<file path="config.mk">
export PLATFORM = asap7
export DESIGN_NAME = regf_wr_arbiter_flat
export DESIGN_NICKNAME = d
export VERILOG_FILES = /design/src/rtl/regf_pkg.sv /design/src/rtl/regf_wr_arbiter_if.sv /design/src/rtl/regf_wr_slot.sv /design/src/rtl/regf_wr_arbiter.sv /design/src/flat_wrapper.sv
export SDC_FILE = /design/constraint.sdc
export NUM_CORES = 1
export LEC_CHECK = 0
export ABC_CLOCK_PERIOD_IN_PS = 190
export BUFFER_PORTS_ARGS = -buffer_cell BUFx2_ASAP7_75t_R
export CORE_MARGIN = 0.75
export CORE_UTILIZATION = 50
export CORNER = BC
export CTS_BUF_LIST = BUFx8_ASAP7_75t_R
export DETAILED_ROUTE_END_ITERATION = 8
export PLACE_DENSITY = 0.75
export SLEW_MARGIN = 20
export SYNTH_ARGS = -nofsm -noshare
export SYNTH_HDL_FRONTEND = slang
export SYNTH_SLANG_ARGS = --single-unit
</file>
<file path="constraint.sdc">
# times in ps, capacitances in fF
create_clock -name clk -period 190 [get_ports clk]
set_input_delay 0 -clock clk [delete_from_list [all_inputs] [get_ports clk]]
set_output_delay 0 -clock clk [all_outputs]
set_load 0.5 [all_outputs]
</file>
<file path="src/rtl/regf_pkg.sv">
// Shared register-file definitions: geometry, write record and the
// round-robin pointer encoding used by the write-port arbiter.
package regf_pkg;

  localparam int unsigned REGF_ADDR_W   = 3;
  localparam int unsigned REGF_DATA_W   = 8;
  localparam int unsigned REGF_NUM_REGS = 8;
  localparam logic [REGF_ADDR_W-1:0] REGF_ZERO_REG = '0;

  // One pending register write: destination and value.
  typedef struct packed {
    logic [REGF_ADDR_W-1:0] addr;
    logic [REGF_DATA_W-1:0] data;
  } regf_wr_t;

  // Which requester wins when both slots hold a write.
  typedef enum logic {
    RR_REQ0 = 1'b0,
    RR_REQ1 = 1'b1
  } regf_rr_e;

endpackage

</file>
<file path="src/rtl/regf_wr_arbiter_if.sv">
// Writeback handshake bundle between the two requesters and the
// register-file write-port arbiter, plus the arbiter's file-side outputs.
interface regf_wr_arbiter_if #(
  parameter int unsigned DATA_W = 8,
  parameter int unsigned ADDR_W = 3
);

  logic              req0_valid;
  logic              req0_ready;
  logic [ADDR_W-1:0] req0_addr;
  logic [DATA_W-1:0] req0_data;

  logic              req1_valid;
  logic              req1_ready;
  logic [ADDR_W-1:0] req1_addr;
  logic [DATA_W-1:0] req1_data;

  logic                 rf_write;
  logic [ADDR_W-1:0]    rf_addr_d;
  logic [DATA_W-1:0]    rf_data_in;
  logic [2**ADDR_W-1:0] pending;

  // Requester / environment side.
  modport master (
    output req0_valid, req0_addr, req0_data,
    output req1_valid, req1_addr, req1_data,
    input  req0_ready, req1_ready,
    input  rf_write, rf_addr_d, rf_data_in, pending
  );

  // Arbiter side.
  modport slave (
    input  req0_valid, req0_addr, req0_data,
    input  req1_valid, req1_addr, req1_data,
    output req0_ready, req1_ready,
    output rf_write, rf_addr_d, rf_data_in, pending
  );

endinterface

</file>
<file path="src/rtl/regf_wr_slot.sv">
// One-entry holding buffer for a single writeback requester.
module regf_wr_slot
  import regf_pkg::*;
(
  input  logic     clk,
  input  logic     rst,
  input  logic     load,
  input  logic     drain,
  input  regf_wr_t wr_in,
  output logic     full,
  output regf_wr_t wr_out
);

  logic     full_q;
  regf_wr_t entry_q;

  // Load and drain in the same cycle: the new entry replaces the drained one.
  always_ff @(posedge clk or posedge rst) begin
    if (rst) begin
      full_q  <= 1'b0;
      entry_q <= '0;
    end else if (load) begin
      full_q  <= 1'b1;
      entry_q <= wr_in;
    end else if (drain) begin
      full_q  <= 1'b0;
    end
  end

  assign full   = full_q;
  assign wr_out = entry_q;

endmodule

</file>
<file path="src/rtl/regf_wr_arbiter.sv">
// Register-file write-port arbiter: two holding slots, round-robin grant,
// registered write stage and per-register pending mask.
module regf_wr_arbiter
  import regf_pkg::*;
#(
  parameter int unsigned DATA_W = REGF_DATA_W,
  parameter int unsigned ADDR_W = REGF_ADDR_W
) (
  input logic clk,
  input logic rst,
  regf_wr_arbiter_if.slave bus
);

  localparam int unsigned NREGS = 2**ADDR_W;

  regf_wr_t   in0, in1, slot0, slot1, out_q;
  logic       full0, full1;
  logic       grant0, grant1;
  logic       load0, load1;
  logic       rf_write_q;
  regf_rr_e   rr;
  logic [NREGS-1:0] pend;

  assign in0   = '{addr: bus.req0_addr, data: bus.req0_data};
  assign in1   = '{addr: bus.req1_addr, data: bus.req1_data};

  // Ready depends only on slot state and grant, never on valid.
  assign bus.req0_ready = !full0 || grant0;
  assign bus.req1_ready = !full1 || grant1;
  assign load0 = bus.req0_valid && bus.req0_ready;
  assign load1 = bus.req1_valid && bus.req1_ready;

  regf_wr_slot u_slot0 (
    .clk    (clk),
    .rst    (rst),
    .load   (load0),
    .drain  (grant0),
    .wr_in  (in0),
    .full   (full0),
    .wr_out (slot0)
  );

  regf_wr_slot u_slot1 (
    .clk    (clk),
    .rst    (rst),
    .load   (load1),
    .drain  (grant1),
    .wr_in  (in1),
    .full   (full1),
    .wr_out (slot1)
  );

  // Grant a lone full slot; break ties with the round-robin pointer.
  always_comb begin
    grant0 = 1'b0;
    grant1 = 1'b0;
    if (full0 && full1) begin
      if (rr == RR_REQ0) grant0 = 1'b1;
      else               grant1 = 1'b1;
    end else begin
      grant0 = full0;
      grant1 = full1;
    end
  end

  // Hand priority to the other requester after every grant.
  always_ff @(posedge clk or posedge rst) begin
    if (rst)         rr <= RR_REQ0;
    else if (grant0) rr <= RR_REQ1;
    else if (grant1) rr <= RR_REQ0;
  end

  // Output stage: load the granted entry; writes to r0 are consumed silently.
  always_ff @(posedge clk or posedge rst) begin
    if (rst) begin
      rf_write_q <= 1'b0;
      out_q      <= '0;
    end else if (grant0) begin
      rf_write_q <= (slot0.addr != REGF_ZERO_REG);
      out_q      <= slot0;
    end else if (grant1) begin
      rf_write_q <= (slot1.addr != REGF_ZERO_REG);
      out_q      <= slot1;
    end else begin
      rf_write_q <= 1'b0;
    end
  end

  // Pending mask from registered state only; r0 is never pending.
  always_comb begin
    pend = '0;
    for (int unsigned a = 1; a < NREGS; a++) begin
      pend[a] = (full0 && (slot0.addr == REGF_ADDR_W'(a))) ||
                (full1 && (slot1.addr == REGF_ADDR_W'(a))) ||
                (rf_write_q && (out_q.addr == REGF_ADDR_W'(a)));
    end
  end

  assign bus.rf_write   = rf_write_q;
  assign bus.rf_addr_d  = out_q.addr;
  assign bus.rf_data_in = out_q.data;
  assign bus.pending    = pend;

endmodule

</file>
<file path="src/flat_wrapper.sv">
// flat-port wrapper written by rule: the top's interface ports become plain ports
module regf_wr_arbiter_flat import regf_pkg::*;
#(
  parameter int unsigned DATA_W = REGF_DATA_W,
  parameter int unsigned ADDR_W = REGF_ADDR_W
)
  (clk, rst, bus_req0_valid, bus_req0_addr, bus_req0_data, bus_req1_valid, bus_req1_addr, bus_req1_data, bus_req0_ready, bus_req1_ready, bus_rf_write, bus_rf_addr_d, bus_rf_data_in, bus_pending);
  regf_wr_arbiter_if #(.DATA_W(DATA_W), .ADDR_W(ADDR_W)) bus_i ();
  input logic clk;
  input logic rst;
  input wire logic [$bits(bus_i.req0_valid)-1:0] bus_req0_valid;
  input wire logic [$bits(bus_i.req0_addr)-1:0] bus_req0_addr;
  input wire logic [$bits(bus_i.req0_data)-1:0] bus_req0_data;
  input wire logic [$bits(bus_i.req1_valid)-1:0] bus_req1_valid;
  input wire logic [$bits(bus_i.req1_addr)-1:0] bus_req1_addr;
  input wire logic [$bits(bus_i.req1_data)-1:0] bus_req1_data;
  output wire logic [$bits(bus_i.req0_ready)-1:0] bus_req0_ready;
  output wire logic [$bits(bus_i.req1_ready)-1:0] bus_req1_ready;
  output wire logic [$bits(bus_i.rf_write)-1:0] bus_rf_write;
  output wire logic [$bits(bus_i.rf_addr_d)-1:0] bus_rf_addr_d;
  output wire logic [$bits(bus_i.rf_data_in)-1:0] bus_rf_data_in;
  output wire logic [$bits(bus_i.pending)-1:0] bus_pending;
  assign bus_i.req0_valid = bus_req0_valid;
  assign bus_i.req0_addr = bus_req0_addr;
  assign bus_i.req0_data = bus_req0_data;
  assign bus_i.req1_valid = bus_req1_valid;
  assign bus_i.req1_addr = bus_req1_addr;
  assign bus_i.req1_data = bus_req1_data;
  assign bus_req0_ready = bus_i.req0_ready;
  assign bus_req1_ready = bus_i.req1_ready;
  assign bus_rf_write = bus_i.rf_write;
  assign bus_rf_addr_d = bus_i.rf_addr_d;
  assign bus_rf_data_in = bus_i.rf_data_in;
  assign bus_pending = bus_i.pending;
  regf_wr_arbiter #(.DATA_W(DATA_W), .ADDR_W(ADDR_W)) u_core (.clk(clk), .rst(rst), .bus(bus_i));
endmodule
</file>
* Word-level counts from Yosys, hierarchy flattened
Cells that the tools add are included.
** Word-level totals
- Flip-flop bits (word level) :: 37
** Cells by class
- Eq/ne operators :: 21
- Muxes and demuxes :: 13
- Reduce and logical (&&, ||, !) cells :: 47
** Operator list (count)
- 3-bit equality test (second input constant) :: 12
- 1-bit logical AND :: 24
- 11-bit two-way mux :: 2
- 3-bit by 2-bit equality test with 1-bit output (second input constant) :: 6
- 1-bit logical OR :: 16
- 1-bit two-way mux :: 11
- 3-bit by 1-bit equality test with 1-bit output (second input constant) :: 3
- 2-bit nonzero test :: 3
- 3-bit nonzero test :: 2
- 1-bit zero test :: 2

* Logic depth before layout (Yosys ltp)
Gate-level depths: netlist (run 1).
- Depth after elaboration :: 5
- Depth in mapped cells :: 6
- Mapped depth without buffers :: 3

* Modules after synthesis
Synthesis (run 1) repeated with hierarchy kept, for this count alone.
** Second synthesis, totals
- Cell total of the unflattened synthesis :: 237
- Area total of the unflattened synthesis :: 30.822 sq um
** By module, submodules not included
- regf_wr_arbiter :: instances 1, cells an instance 133, area each 15.484 sq um
- regf_wr_slot :: instances 2, cells an instance 52, area each 7.669 sq um

* Least setup slack after synthesis (run 1)
No wires, ideal clock.
- Path kind :: register to register
- Start :: reg u_core.u_slot1.full_q (netlist: u_core.u_slot1.full)
- End :: reg u_core.u_slot0.entry_q, in the netlist u_core.u_slot0.wr_out[9]
- Arrival :: 129.7 ps
- Setup slack :: 45.7 ps
- Stages on the path, launching flop included :: 6
- Period minus slack after synthesis :: 144.3 ps
- Cells stage by stage :: DFFASRHQNx1 > BUFx6f > OA31x2 > BUFx2 > OR2x2 > OA21x2
** Between the ends
- Cells in the longest elaborated chain, start to end :: 4
** Ends and longest elaborated chain
- start: declaration :: RTL line regf_wr_slot.sv:14 : logic full_q;
- start signal: assignment :: RTL line regf_wr_slot.sv:20 : full_q <= 1'b0;
- start signal: assignment :: RTL line regf_wr_slot.sv:23 : full_q <= 1'b1;
- start signal: assignment :: RTL line regf_wr_slot.sv:26 : full_q <= 1'b0;
- 1-bit logical AND :: RTL line regf_wr_arbiter.sv:57 : if (full0 && full1) begin
- 1-bit two-way mux :: RTL line regf_wr_arbiter.sv:57
- 1-bit logical OR :: RTL line regf_wr_arbiter.sv:28 : assign bus.req0_ready = !full0 || grant0;
- 1-bit logical AND :: RTL line regf_wr_arbiter.sv:30 : assign load0 = bus.req0_valid && bus.req0_ready;
- end signal: assignment :: RTL line regf_wr_slot.sv:24 : entry_q <= wr_in;
- end: declaration :: RTL line regf_wr_slot.sv:15 : regf_wr_t entry_q;
No other way between the ends.
A chain may end at the register's enable or synchronous reset.

* Worst setup path in the final report (run 1)
- Start :: reg u_core.rr
- End :: out bus_req1_ready
** Between the ends
- Cells in the longest elaborated chain, start to end :: 3
** Ends and longest elaborated chain
- start: declaration :: RTL line regf_wr_arbiter.sv:21 : regf_rr_e rr;
- start signal: assignment :: RTL line regf_wr_arbiter.sv:68 : if (rst) rr <= RR_REQ0;
- start signal: assignment :: RTL line regf_wr_arbiter.sv:69 : else if (grant0) rr <= RR_REQ1;
- start signal: assignment :: RTL line regf_wr_arbiter.sv:70 : else if (grant1) rr <= RR_REQ0;
- 1-bit two-way mux :: RTL line regf_wr_arbiter.sv:58 : if (rr == RR_REQ0) grant0 = 1'b1;
- 1-bit two-way mux :: RTL line regf_wr_arbiter.sv:57
- 1-bit logical OR :: RTL line regf_wr_arbiter.sv:29 : assign bus.req1_ready = !full1 || grant1;
- end: declaration :: RTL line flat_wrapper.sv:18 : output wire logic [$bits(bus_i.req1_ready)-1:0] bus_req1_ready;
No other way between the ends.

==> results of run 1 <==
power groups by stage:
stage	sequential (mW)	clock, mW	combinational, mW
after floorplan	0.522	0	0.487
after global placement	0.567	0	0.550
after detailed placement	0.568	0	0.553
after CTS	0.559	0.268	0.609
after global routing	0.567	0.277	0.650
final	0.559	0.268	0.618
flip-flops by register name, summed over array words and instances, names as in the netlist:
signal	cells
u_core.u_slot0.full	1
u_core.u_slot1.full	1
u_core.u_slot0.wr_out	11
u_core.u_slot1.wr_out	11
u_core.rr	1
u_core.bus.rf_addr_d	3
u_core.bus.rf_write	1
u_core.bus.rf_data_in	8
area by class of cell:
cell class                      count  area (um^2)
Inverter                           39         1.74
Tap cell                           56         1.63
Timing Repair Buffer              117         8.70
Multi-Input combinational cell    120         13.1
Clock buffer                        7         1.22
Tie cell                           38         1.66
Sequential cell                    37         14.0
Clock inverter                      1       0.0583
Fill cell                         311         17.1
worst max-delay path, stage by stage, from the launching register on:
cell,delay [ps]
DFFASRHQNx1,66
INVx2,10
OR3x1,22
BUFx3,26
BUFx2,20
kinds of logic after synthesis:
logic type / share of synthesized area [%]
AO/OA/AOI/OAI: 21.8
buffers and inverters: 11.8
flip-flops: 45.5
other: 0.284
AND/OR/NAND/NOR: 20.6
routing by layer:
metal  vias up  share of wire, %  track usage [%]  wire length (um)
M1         974                 -                -                 -
M2        1296                37             20.7               228
M3         163                50             19.0               309
M4          26                11             3.19                66
M5           0               2.6             2.60                16
M6           0                 0                0                 0
M7           -                 0                0                 0
placed cells by master, fill, tap and decap left out, drive strengths merged:
cell         n
AO33         3
OR3          4
AOI21        1
BUF        124
AOI22       11
AND2         1
OA21        12
OA31         1
AO221       10
TIEHI       37
OA222        1
AND3         6
DFFASRHQN   37
AO21         2
TIELO        1
NAND2       12
NOR2        18
OR4          6
OAI22        1
AND4         6
AO31         1
OR2         15
NAND3        1
OA211        8
INV         40
stage by stage:
stage / util [%] / hold slack, ps
after floorplan: - / 1.31
after global placement: 61.0 / 16.6
after detailed placement: 61.0 / 16.6
after CTS: 70.7 / 1.93
after global routing: 71.2 / 1.85
final: 71.2 / 1.81
worst min path at each step:
stage	start	endpoint	slack [ps]
floorplan	bus_req0_valid	u_core.u_slot0.full	1
detailed placement	bus_req0_data[7]	u_core.u_slot0.wr_out[7]	17
finish	bus_req1_data[2]	u_core.u_slot1.wr_out[2]	2
global placement	bus_req1_data[5]	u_core.u_slot1.wr_out[5]	17
global route	bus_req1_data[2]	u_core.u_slot1.wr_out[2]	2
CTS	bus_req1_data[1]	u_core.u_slot1.wr_out[1]	2
what timing repair did:
| item | CTS | global route |
|---|---|---|
| setup buffers | 2 | 3 |
| hold buffers | 59 | 0 |
| endpoints found under the setup margin | 3 | 4 |
| endpoints found under the hold margin | 61 | 0 |
==> out/results.ini, run 1 <==
[timing]
worst_slack_ps = 6.88
finalCritPeriodShare_pct = 96.4
drv_slew = 0
final.setup.tns_ps = 0
timing.final.crit_period_ps = 183
relSlewSlack_pct = 75.6
worst_pin_slew_ps = 78.0
rsz0062_at_grt = false
clock.fmax_mhz = 5460
setup-violations-final = 0
finalHoldViolCount = 0
fin_skew_ps = 1.94

[setup_path]
cp-start-kind = flip-flop
endpoint_kind = primary output
worst_r2r_endpoint = u_core.u_slot0.wr_out[10]
startpoint = u_core.rr
endpoint = bus_req1_ready
crit_arrival_ps = 183
worstPathMaxFanout = 13
rrSetupSlack_ps = 12
cp.required_ps = 190
worstSetupPathType = flip-flop to primary output
regToRegStartpoint = u_core.u_slot1.full
r2r_cells = 5

[logic_synthesis]
yosys_warnings = 1
synthTopCellsByArea = DFFASRHQNx1 (46%), INVx1 (5.3%), AOI22x1 (5.2%)
synth_flop_cell = DFFASRHQNx1
yosys.area.top_type_share_pct = 45.5
synth_area_um2 = 30.8
seq_area_frac_synth_pct = 45.5
synthCells = 215
async_flop_share_pct = 100
syn_area_per_cell_um2 = 0.143
synthTopCellsByCount = DFFASRHQNx1 (37), INVx1 (37), NOR2x1 (18)
synth-seq-cells = 37
yosys.area.top_type = DFFASRHQNx1
synth_cell_types = 31

[route]
drcViolationCount = 0
drt-initial-drc-count = 48
ant_nets = 0
dr_total_vias = 2459
wl_per_cell_um = 1.49
finalWirelength_um = 619
viasPerCell = 5.93
first_pass_iters = 4

[clock_tree]
post_cts_resized = 0
cts_tree = built
clockBufferDepth = 2
clock-sinks = 37
numCtsBuffers = 5
root_buffer = BUFx8
htree_levels = 2
path_clk_slew_ps = 12
clkLatencyLatePin_ps = 36

[global_route]
grt_pass1_wl_mm = 1.06
track_usage_pct = 9.34
grt_pass1_vias = 2407
grt_max_degree = 38
overflow = 0

[floorplan]
die_area_um2 = 87.4
die_y_um = 9.35
die_w_um = 9.35
start_util_pct = 52.1
rows = 28
core_area_um2 = 59.2
ios = 48

[place]
post-place-ws_ps = 29.8
dp.cells = 343
gp_congestion = 0.557
portBuffers = 46
placed_area_um2 = 36.1
dp_hpwl_um = 431

[pwr]
p_sw_uw = 498
powerDensity_nw_per_um2 = 34300
switching_share_pct = 34.5
power_frac_clock_pct = 18.5
pwr-share-comb_pct = 42.8
p_seq_share_pct = 38.7
vdd_ir_drop_max_mv = 8.07
leakagePower_nw = 20.5
p_int_uw = 947
finalPower_mw = 1.44

[worst_hold_path]
min_path_type = input pin to flip-flop
hold_depth = 5

[job]
maxCapViolCount = 0

[layout]
final_nets = 384
antenna_cells = 0
instances_no_fill = 415
design_area_um2 = 42.1
drive_above_1_share_pct = 47.6
area_delta_synth_final_pct = 36.7

[run_status]
status = completed

(Power assumes the default switching activity.)
==> inputs of run 2 (changes only) <==
--- a/config.mk
+++ b/config.mk
@@ -8,11 +8,13 @@
 export ABC_CLOCK_PERIOD_IN_PS = 190
 export BUFFER_PORTS_ARGS = -buffer_cell BUFx2_ASAP7_75t_R
 export CORE_MARGIN = 0.75
-export CORE_UTILIZATION = 50
+export CORE_UTILIZATION = 57
 export CORNER = BC
 export CTS_BUF_LIST = BUFx8_ASAP7_75t_R
 export DETAILED_ROUTE_END_ITERATION = 8
-export PLACE_DENSITY = 0.75
+export HOLD_SLACK_MARGIN = 10.0
+export PLACE_DENSITY = 0.83
+export SKIP_LAST_GASP = 1
 export SLEW_MARGIN = 20
 export SYNTH_ARGS = -nofsm -noshare
 export SYNTH_HDL_FRONTEND = slang
==> run 2 against run 1 <==
Effect of this change:
- clock skew shrank 0.32 ps
- sequential power is essentially flat
- core utilization grew 9.8 points
- cell area rose by 2.9%
- global-route usage increased by 2.7 points
- worst hold slack improved by 12 ps
- non-clock buffer count up 21
- power shrank 0.19%
- count of clock-buffer cells in the layout shrank 2
- fmax fell by 1.9%
- critical path type unchanged
- largest power group unchanged
- highest routed layer unchanged
==> out/results.ini, run 2 (synthesized netlist as in run 1, its figures left out) <==
[pwr]
leakagePower_nw = 21.2  ; +3.7%
vdd_ir_drop_max_mv = 7.40  ; -8.3%
powerDensity_nw_per_um2 = 33300  ; -3.0%
finalPower_mw = 1.44  ; -0.19%

[place]
dp_hpwl_um = 422  ; -2.0%
gp_congestion = 0.561  ; +0.74%
portBuffers = 46  ; unchanged

[setup_path]
endpoint_kind = primary output
rrSetupSlack_ps = 16  ; +4 ps
worstPathMaxFanout = 11  ; -2
crit_chain = BUFx3 > NOR2x1 > AO33x2 > OR2x2 > BUFx2
crit_arrival_ps = 187  ; +4 ps
cpPeakStageDelay_ps = 50  ; -16 ps
worstSetupPathType = flip-flop to primary output
crit_family = flip-flops
path_buf_inv = 2  ; -1
crit_slowest_cell = DFFASRHQNx1
cp-start-kind = flip-flop
cp.required_ps = 190  ; about the same

[route]
dr_wl_m3_um = 382  ; +24%
drt-initial-drc-count = 65  ; +35%
finalWirelength_um = 728  ; +18%
wl_m4_um = 85  ; +29%
viasPerCell = 6.18  ; +4.3%
wl_per_cell_um = 1.68  ; +12%
wl_m2_um = 241  ; +5.7%
drcViolationCount = 0  ; unchanged
ant_nets = 0  ; unchanged
first_pass_iters = 4  ; unchanged
dr_total_vias = 2683  ; +9.1%

[timing]
relSlewSlack_pct = 73.2  ; -2.4 points
setup-violations-final = 0  ; unchanged
final.setup.tns_ps = 0  ; unchanged
finalHoldViolCount = 0  ; unchanged
fin_skew_ps = 1.62  ; -0.323 ps
worst_pin_slew_ps = 85.6  ; +7.63 ps
clock.fmax_mhz = 5360  ; -1.9%
finalCritPeriodShare_pct = 98.3  ; +1.9 points
timing.final.crit_period_ps = 187  ; +3.59 ps
drv_slew = 0  ; unchanged

[floorplan]
start_util_pct = 57.6  ; +5.5 points
rows = 27  ; -3.6%
core_area_um2 = 53.5  ; -9.6%
ios = 48  ; unchanged
die_y_um = 8.85  ; -5.3%
die_w_um = 8.85  ; -5.3%
die_area_um2 = 78.4  ; -10%

[clock_tree]
post_cts_resized = 0  ; unchanged
numCtsBuffers = 5  ; unchanged
cts_tree = built
clockBufferDepth = 2  ; unchanged
clkLatencyLatePin_ps = 36  ; about the same
clock-sinks = 37  ; unchanged
path_clk_slew_ps = 12  ; about the same
root_buffer = BUFx8
htree_levels = 2  ; unchanged

[global_route]
overflow = 0  ; unchanged
grt_pass1_vias = 2560  ; +6.4%
grt_pass1_wl_mm = 1.17  ; +11%
grt_max_degree = 38  ; unchanged
track_usage_pct = 12.1  ; +2.7 points

[layout]
layout_common_cells = BUFx2 (130), INVx1 (39), DFFASRHQNx1 (37), TIEHIx1 (37), NOR2x1 (18)
final_nets = 405  ; +5.5%
drive_above_1_share_pct = 50.0  ; +2.4 points
final_common_cell = BUFx2
area_delta_synth_final_pct = 40.7
fin_util_pct = 81.0  ; +9.8 points
antenna_cells = 0  ; unchanged

[job]
maxCapViolCount = 0  ; unchanged

[worst_hold_path]
min_path_type = input pin to flip-flop

[run_status]
status = completed

[run 2: path summary, 6_finish.rpt]
kind	start	end	cells after the start
max	u_core.u_slot0.full	bus_pending[6]	5
min	bus_req0_addr[2]	u_core.u_slot0.wr_out[10]	5
max reg2reg	u_core.rr	u_core.u_slot1.wr_out[0]	5
min reg2reg	u_core.bus.rf_data_in[2]	u_core.bus.rf_data_in[2]	2
max in group asynchronous	rst	u_core.bus.rf_addr_d[1]	5
min in group asynchronous	rst	u_core.u_slot1.wr_out[5]	5
[run 2: final cells by class]
type                            instances  area, um^2
Inverter                               39        1.74
Tap cell                               54        1.57
Tie cell                               38        1.66
Clock inverter                          3       0.175
Clock buffer                            5       0.875
Multi-Input combinational cell        120        13.1
Sequential cell                        37        14.0
Timing Repair Buffer                  138        10.2
Fill cell                             231        10.2
[run 2: repair_timing]
item,4_1_cts,5_1_grt
endpoints found under the setup margin,0,4
setup buffers,0,2
hold endpoints to repair,61,0
hold buffers,84,0
[run 2: power by group]
group | switching, mW | internal (mW)
clock | 0.105 | 0.125
combinational | 0.289 | 0.361
sequential | 0.125 | 0.436
[run 2: routing by layer]
layer | global-route usage, % | share of wire, % | up-vias
M7 | 0 | 0 | -
M6 | 0 | 0 | 0
M5 | 2.96 | 2.6 | 0
M4 | 3.84 | 12 | 24
M3 | 26.5 | 52 | 216
M2 | 24.9 | 33 | 1427
M1 | - | - | 1016
[run 2: metrics by stage]
step	hold slack (ps)	setup WS [ps]	std cells	cell area, um^2
after floorplan	1.31	45.7	251	32.4
after global placement	16.4	28.6	340	36.0
after detailed placement	16.4	26.1	340	36.0
after CTS	13.1	0.106	432	43.1
after global routing	13.9	-0.466	434	43.4
final	13.9	3.29	434	43.4
[run 2: worst reg2reg max path: cells and delay by family (launching register included)]
kind / cells / stage delay [ps]
AO/OA/AOI/OAI: 1 / 16
buffers and inverters: 3 / 55
flip-flops: 1 / 67
AND/OR/NAND/NOR: 1 / 23
